$ cat src/rtl/irq_ctrl.sv
// Memory-mapped interrupt controller: latches level/edge sources into a pending
// register, applies a software mask and drives registered HWInt lines to CP0.
module irq_ctrl #(
  parameter logic [31:0] BASE_ADDR = 32'h00007f30,
  parameter int          NSRC      = 6
) (
  input  logic            clk,
  input  logic            reset,
  input  logic [31:0]     Pr_Addr,
  input  logic [31:0]     Pr_WriteData,
  input  logic [3:0]      Pr_Byteen,
  output logic [31:0]     Pr_ReadData,
  input  logic [NSRC-1:0] Src,
  output logic [5:0]      HWInt
);

  logic [NSRC-1:0] pend_reg, pend_next;
  logic [NSRC-1:0] mask_reg;
  logic [NSRC-1:0] mode_reg;
  logic [NSRC-1:0] src_d_reg;
  logic [5:0]      hwint_reg, hwint_next;
  logic [NSRC-1:0] clr_vec;
  logic [NSRC-1:0] masked;

  logic        hit;
  logic        wr_en;
  logic [31:0] addr_word;
  logic        sel_pend, sel_mask, sel_mode, sel_clr, sel_vec;

  // Upper write-data bits are architecturally discarded.
  logic unused_wdata;
  assign unused_wdata = &{1'b0, Pr_WriteData[31:NSRC]};

  assign hit       = (Pr_Addr >= BASE_ADDR) && (Pr_Addr <= BASE_ADDR + 32'h13);
  assign wr_en     = hit && (|Pr_Byteen);
  assign addr_word = {Pr_Addr[31:2], 2'b00};

  assign sel_pend = hit && (addr_word == BASE_ADDR);
  assign sel_mask = hit && (addr_word == BASE_ADDR + 32'h04);
  assign sel_mode = hit && (addr_word == BASE_ADDR + 32'h08);
  assign sel_clr  = hit && (addr_word == BASE_ADDR + 32'h0C);
  assign sel_vec  = hit && (addr_word == BASE_ADDR + 32'h10);

  assign clr_vec = (wr_en && sel_clr) ? Pr_WriteData[NSRC-1:0] : '0;
  assign masked  = pend_reg & mask_reg;

  // Edge-mode set has priority over a same-cycle clear.
  genvar gi;
  generate
    for (gi = 0; gi < NSRC; gi++) begin : g_pend
      assign pend_next[gi] = mode_reg[gi]
                           ? ((pend_reg[gi] & ~clr_vec[gi]) | (Src[gi] & ~src_d_reg[gi]))
                           : Src[gi];
    end
    for (gi = 0; gi < 6; gi++) begin : g_hwint
      if (gi < NSRC) begin : g_used
        assign hwint_next[gi] = masked[gi];
      end else begin : g_unused
        assign hwint_next[gi] = 1'b0;
      end
    end
  endgenerate

  always_ff @(posedge clk or negedge reset) begin
    if (!reset) begin
      pend_reg  <= '0;
      mask_reg  <= '0;
      mode_reg  <= '0;
      src_d_reg <= '0;
      hwint_reg <= '0;
    end else begin
      pend_reg  <= pend_next;
      src_d_reg <= Src;
      hwint_reg <= hwint_next;
      if (wr_en && sel_mask) mask_reg <= Pr_WriteData[NSRC-1:0];
      if (wr_en && sel_mode) mode_reg <= Pr_WriteData[NSRC-1:0];
    end
  end

  assign HWInt = hwint_reg;

  logic [31:0] pend_ext, mask_ext, mode_ext;
  logic [2:0]  vec_idx;
  logic        vec_any;

  always_comb begin
    pend_ext = '0;
    mask_ext = '0;
    mode_ext = '0;
    vec_idx  = '0;
    vec_any  = |masked;
    for (int i = 0; i < NSRC; i++) begin
      pend_ext[i] = pend_reg[i];
      mask_ext[i] = mask_reg[i];
      mode_ext[i] = mode_reg[i];
    end
    // Scan downward so the lowest-numbered active source wins.
    for (int i = NSRC - 1; i >= 0; i--) begin
      if (masked[i]) vec_idx = 3'(i);
    end
  end

  always_comb begin
    Pr_ReadData = '0;
    if (sel_pend)     Pr_ReadData = pend_ext;
    else if (sel_mask) Pr_ReadData = mask_ext;
    else if (sel_mode) Pr_ReadData = mode_ext;
    else if (sel_vec)  Pr_ReadData = {vec_any, 28'd0, vec_idx};
  end

endmodule
$ cat config.mk
export PLATFORM = ihp-sg13g2
export DESIGN_NAME = irq_ctrl
export DESIGN_NICKNAME = d
export VERILOG_FILES = /design/src/rtl/irq_ctrl.sv
export SDC_FILE = /design/constraint.sdc
export NUM_CORES = 1
export LEC_CHECK = 0
export BUFFER_PORTS_ARGS = -buffer_cell sg13g2_buf_2
export CAP_MARGIN = 20
export CORE_ASPECT_RATIO = 0.7
export CORE_MARGIN = 22
export CORE_UTILIZATION = 45
export CTS_CLUSTER_SIZE = 6
export DETAILED_ROUTE_END_ITERATION = 12
export MAX_ROUTING_LAYER = Metal4
export PLACE_DENSITY = 0.91
export SYNTH_ARGS = -nofsm -noshare
export SYNTH_HDL_FRONTEND = slang
export SYNTH_SLANG_ARGS = --single-unit
$ cat constraint.sdc
create_clock -name clk -period 1.6 [get_ports clk]
set_input_delay 0.32 -clock clk [delete_from_list [all_inputs] [get_ports clk]]
set_output_delay 0.32 -clock clk [all_outputs]
set_load 0.02 [all_outputs]
==> results of run 1 <==
## cell type report
class / instances / area share, %
timing repair buffer: 72 / 17.31
multi-input combinational: 117 / 32.94
clock buffer: 9 / 3.561
clock inverter: 2 / 0.2967
sequential: 30 / 40.06
inverter: 6 / 0.8902
tie: 25 / 4.946
## metal layers
metal   vias to the layer above  share of wire [%]  wire (microns)
Metal1                      750                  -               -
Metal2                      592                 59            4209
Metal3                       39                 38            2697
Metal4                        0                2.9             204
Metal5                        -                  0               0
## through the flow
step	setup slack [ps]	utilization, %
3_5_place_dp	21.48	56.63
4_1_cts	16.90	58.91
5_1_grt	-30.29	59.17
6_report	36.22	59.17
2_1_floorplan	182.3	-
3_3_place_gp	43.24	56.63
## worst max-delay path by stage
stage                      from        endpoint  cells past startpoint
floorplan           Pr_Addr[25]  Pr_ReadData[0]                      4
global placement    Pr_Addr[15]  Pr_ReadData[3]                      7
detailed placement  Pr_Addr[15]  Pr_ReadData[3]                      7
CTS                 Pr_Addr[15]  Pr_ReadData[3]                      7
global route        Pr_Addr[20]  Pr_ReadData[4]                      8
finish              Pr_Addr[25]  Pr_ReadData[0]                      7
## power by group
group          total (mW)  internal [mW]  switching, mW
Sequential           1.02           1.02        0.00500
Combinational       0.116         0.0467         0.0695
Clock               0.375          0.209          0.166
Total                1.51           1.27          0.240
## layout by cell type, fill, tap and decap left out, drive strengths merged
| cell type | n |
|---|---|
| a22oi | 6 |
| mux2 | 17 |
| buf | 81 |
| or2 | 5 |
| o21ai | 9 |
| dfrbpq | 30 |
| or4 | 2 |
| inv | 8 |
| nand2 | 31 |
| nand2b | 5 |
| tielo | 25 |
| nand3b | 1 |
| nand3 | 3 |
| nor2b | 2 |
| nor2 | 13 |
| nor4 | 5 |
| a21oi | 4 |
| nor3 | 5 |
| and2 | 6 |
| nand4 | 3 |
## kinds of logic (layout without fill, tap and decap cells)
kind of cell	count (synthesis)	count (layout)	synth area share [%]
and+or+nand+nor	81	81	24.28
buffers and inverters	34	89	9.036
DFF	30	30	49.79
AOI/OAI and AO/OA	19	19	6.201
muxes	17	17	10.45
other	1	25	0.2459
==> flow_summary.json, run 1 <==
{
  "start_kind": "input port",
  "cts_resized": 0,
  "port_buffers": 60,
  "cp_top_family": "simple AND/OR/NAND/NOR gates",
  "rows": 17,
  "ff2ff_setup_slack_ps": 1080,
  "dieArea_sq_mm": 0.01574,
  "root_buffer": "buf_4",
  "cp_max_fo": 5,
  "stdcell_count": 261,
  "grt_max_degree": 9,
  "syn_area_sq_mm": 0.002952,
  "ys_top_cells_by_count": "31 x nand2_1, 30 x dfrbpq_1, 25 x buf_1",
  "leakage_nw": 174.0,
  "tns_ps": 0,
  "grt_util_metal4_pct": 0.2698,
  "ys_ff_latch": 30,
  "fmaxAchievable_mhz": 639.5,
  "yosys_warnings": 1,
  "insertion_delay_ps": 210,
  "dr.first_iter.drc_count": 65,
  "tightest_slew_ps": 240.4,
  "hold_path_end": "src_d_reg[4]$_DFF_PN0_",
  "peakVddDrop_v": 0.004425,
  "regToRegEndpoint": "pend_reg[2]$_DFF_PN0_",
  "core_sq_mm": 0.006200,
  "critical_path_class": "in2out",
  "nNetsFinal": 337,
  "area_growth_pct": 24.28,
  "gp_congestion": 0.6242,
  "reg2regPathDepth": 2,
  "wl_per_cell_microns": 27.25,
  "globalRoutemetal2Util_pct": 16.82,
  "cts_buffers": 9,
  "stdcell_area_sq_mm": 0.003669,
  "cts_setup_buffers": 0,
  "path_clk_slew_ps": 40,
  "power_mw": 1.513,
  "post-synth-top-count-cell": "nand2_1",
  "setup_viol": 0,
  "period_share_pct": 97.74,
  "die_h_microns": 111.8,
  "placed_area_sq_mm": 0.003511,
  "grt_util_metal3_pct": 9.056,
  "vias": 1381,
  "cts_hold_buf": 0,
  "slowest_delay_ps": 220,
  "ys_types": 25,
  "whs_path_depth": 1,
  "drcViolationCount": 0,
  "relSlewSlack_pct": 90.41,
  "finalWirelength_mm": 7.111,
  "status": "completed",
  "start_util_pct": 47.61,
  "hpwlAfterDp_mm": 6.064,
  "n_fill_cell": 348,
  "seq_area_sq_mm": 0.001470,
  "holdWs_ps": 197.1,
  "drv_fanout": 0,
  "htreeDepth": 3,
  "io_pins": 114,
  "worstPathArrival_ps": 1240,
  "synth_area_per_cell_sq_um": 16.22,
  "regToRegStartpoint": "mode_reg[2]$_DFFE_PN0P_",
  "synth_area_leaders": "dfrbpq_1 50%, mux2_1 10%, nand2_1 7.6%, buf_1 6.1%, nor2_1 3.0%",
  "path_cells": "buf_2 > or4_1 > nor3_2 > nand4_1 > buf_1 > a21oi_1 > buf_2",
  "first_pass_iters": 4,
  "synth_area_leader_cell": "dfrbpq_1",
  "multi_input_area_sq_mm": 0.001208,
  "synth_ff_type": "dfrbpq_1",
  "fin_worst_skew_ps": 3.730,
  "critPathCaptureType": "output pin",
  "cts_sinks": 30,
  "dp.cells": 248,
  "synth_top_area_share_pct": 49.79,
  "via_per_inst": 5.291,
  "min_period_ps": 1564,
  "antenna_found_initial": 0,
  "final_hold_viol_count": 0,
  "grt_pass1_vias": 1482,
  "min-delay-start": "Src[4]",
  "netlist_instances": 182,
  "cts_tree": "built",
  "cp_data_required_time_ps": 1280,
  "grt_pass1_wl_mm": 10.39,
  "globalRoute.busiestLayer": "Metal2",
  "slew_violations": 0,
  "taps": 0,
  "p_per_area_mw_per_mm2": 412.5,
  "die_w_microns": 140.8,
  "drive_above_1_share_pct": 28.74,
  "grt.overflow.total": 0,
  "grt_use_total_pct": 8.748,
  "holdCritPathClass": "in2reg",
  "crit_buf_inv": 3,
  "drv_cap": 0,
  "cpMostUsedCell": "buf_2",
  "cts_buffer_depth": 2,
  "diodes": 0,
  "crit_path_top_delay_cell": "or4_1",
  "drtAntennaViolNets": 0,
  "synth.yosys.seq_area_share_pct": 49.79
}
Note: power is estimated with default switching activity, not from simulation.
==> run 2: changes to the inputs <==
--- a/config.mk
+++ b/config.mk
@@ -7,7 +7,6 @@
 export LEC_CHECK = 0
 export BUFFER_PORTS_ARGS = -buffer_cell sg13g2_buf_2
 export CAP_MARGIN = 20
-export CORE_ASPECT_RATIO = 0.7
 export CORE_MARGIN = 22
 export CORE_UTILIZATION = 45
 export CTS_CLUSTER_SIZE = 6
==> flow_summary.json, run 2 (synthesis gave the netlist of run 1 again) <==
{
  "io_pins": 114,
  "port_buffers": 60,
  "period_share_pct": 95.50,
  "combPwrFrac_pct": 7.4,
  "vias": 1369,
  "fmaxAchievable_mhz": 654.5,
  "path_clk_slew_ps": 40,
  "switching_power_uw": 244.5,
  "wl_per_cell_microns": 25.26,
  "start_kind": "input port",
  "grt_pass1_vias": 1442,
  "power_mw": 1.518,
  "fin_worst_skew_ps": 4.792,
  "slew_violations": 0,
  "diodes": 0,
  "worstPathArrival_ps": 1210,
  "die_w_microns": 125.0,
  "cts_hold_buf": 0,
  "tns_ps": 0,
  "grt_use_total_pct": 8.165,
  "core_sq_mm": 0.006401,
  "min_period_ps": 1528,
  "drv_fanout": 0,
  "setup_viol": 0,
  "critPathCaptureType": "output pin",
  "pwr-share-clk_pct": 25.2,
  "drcViolationCount": 0,
  "finalWirelength_mm": 6.592,
  "n_fill_cell": 357,
  "regToRegStartpoint": "mode_reg[2]$_DFFE_PN0P_",
  "dr.first_iter.drc_count": 81,
  "holdCritPathClass": "in2reg",
  "final_common_cell": "buf_2",
  "hpwlAfterDp_mm": 5.473,
  "cts_tree": "built",
  "rsz0062_at_grt": "false",
  "peakVddDrop_v": 0.002857,
  "tightest_slew_ps": 231.3,
  "p_int_mw": 1.273,
  "cts_buffer_depth": 2,
  "grt_pass1_wl_mm": 9.604,
  "cts_sinks": 30,
  "nNetsFinal": 337,
  "dieArea_sq_mm": 0.01562,
  "root_buffer": "buf_4",
  "seqPwrFrac_pct": 67.4,
  "area_growth_pct": 24.28,
  "antenna_found_initial": 0,
  "start_util_pct": 46.12,
  "grt.overflow.total": 0,
  "die_h_microns": 125.0,
  "crit_path_start": "Pr_Addr[15]",
  "cp_max_fo": 3,
  "gp_congestion": 0.6798,
  "first_pass_iters": 4,
  "via_per_inst": 5.245,
  "final_hold_viol_count": 0,
  "cp_data_required_time_ps": 1280,
  "htreeDepth": 3,
  "cts_resized": 0,
  "cts_buffers": 9,
  "relSlewSlack_pct": 90.78,
  "cts_setup_buffers": 0,
  "p_per_area_mw_per_mm2": 413.7,
  "insertion_delay_ps": 220,
  "leakage_nw": 188.6,
  "min-delay-start": "Src[2]",
  "status": "completed",
  "grt_max_degree": 9,
  "drtAntennaViolNets": 0,
  "p_sw_share_pct": 16.11,
  "critical_path_class": "in2out",
  "drv_cap": 0,
  "taps": 0,
  "final_cell_mix": "62 x buf_2, 31 x nand2_1, 30 x dfrbpq_1",
  "rows": 21,
  "drive_above_1_share_pct": 28.74
}
run 2: path summary, 6_finish.rpt:
path                                                 to  slack [ps]  cells after the start
worst max-delay path                     Pr_ReadData[5]          70                      7
worst min-delay path             src_d_reg[2]$_DFF_PN0_         190                      1
worst max register to register    pend_reg[2]$_DFF_PN0_        1070                      2
worst min register to register    pend_reg[3]$_DFF_PN0_         320                      2
max in group asynchronous            HWInt[1]$_DFF_PN0_         920                      3
min in group asynchronous       mask_reg[4]$_DFFE_PN0P_         330                      1
run 2: final cells by class:
cell class | count | area (sq um) | share of cell area [%]
Sequential cell | 30 | 1470 | 40.06
Multi-Input combinational cell | 117 | 1208 | 32.94
Timing Repair Buffer | 72 | 635.0 | 17.31
Tie cell | 25 | 181.4 | 4.946
Clock buffer | 9 | 130.6 | 3.561
Inverter | 6 | 32.66 | 0.8902
Clock inverter | 2 | 10.89 | 0.2967
run 2: per-layer routing:
metal | GRT usage (%) | routed length, microns
Metal4 | 0 | 94
Metal5 | - | 0
Metal2 | 15.09 | 3708
Metal3 | 9.095 | 2789
run 2: critical path: stages:
cell and delay, ps:
buf_2 60, or2_1 110, nor4_2 160, and2_1 120, nand4_1 190, nor2_1 120
buf_2 120
run 2: power by group through the flow:
stage                     clock [mW]  sequential, mW  combinational (mW)
after floorplan                    0            1.03              0.0640
after global placement             0            1.03               0.106
after detailed placement           0            1.03               0.109
after CTS                      0.392            1.02               0.110
after global routing           0.422            1.02               0.124
final                          0.382            1.02               0.113
run 2: per-stage QoR:
step,utilization (%),setup WS [ps],cells,hold WS [ps],cell area (sq um)
after floorplan,-,182.3,206,277.4,3126
after global placement,55.07,71.57,250,306.5,3525
after detailed placement,55.07,49.92,250,311.8,3525
after CTS,57.28,58.11,261,183.8,3667
after global routing,57.31,10.59,261,174.8,3669
final,57.31,72.05,261,194.4,3669
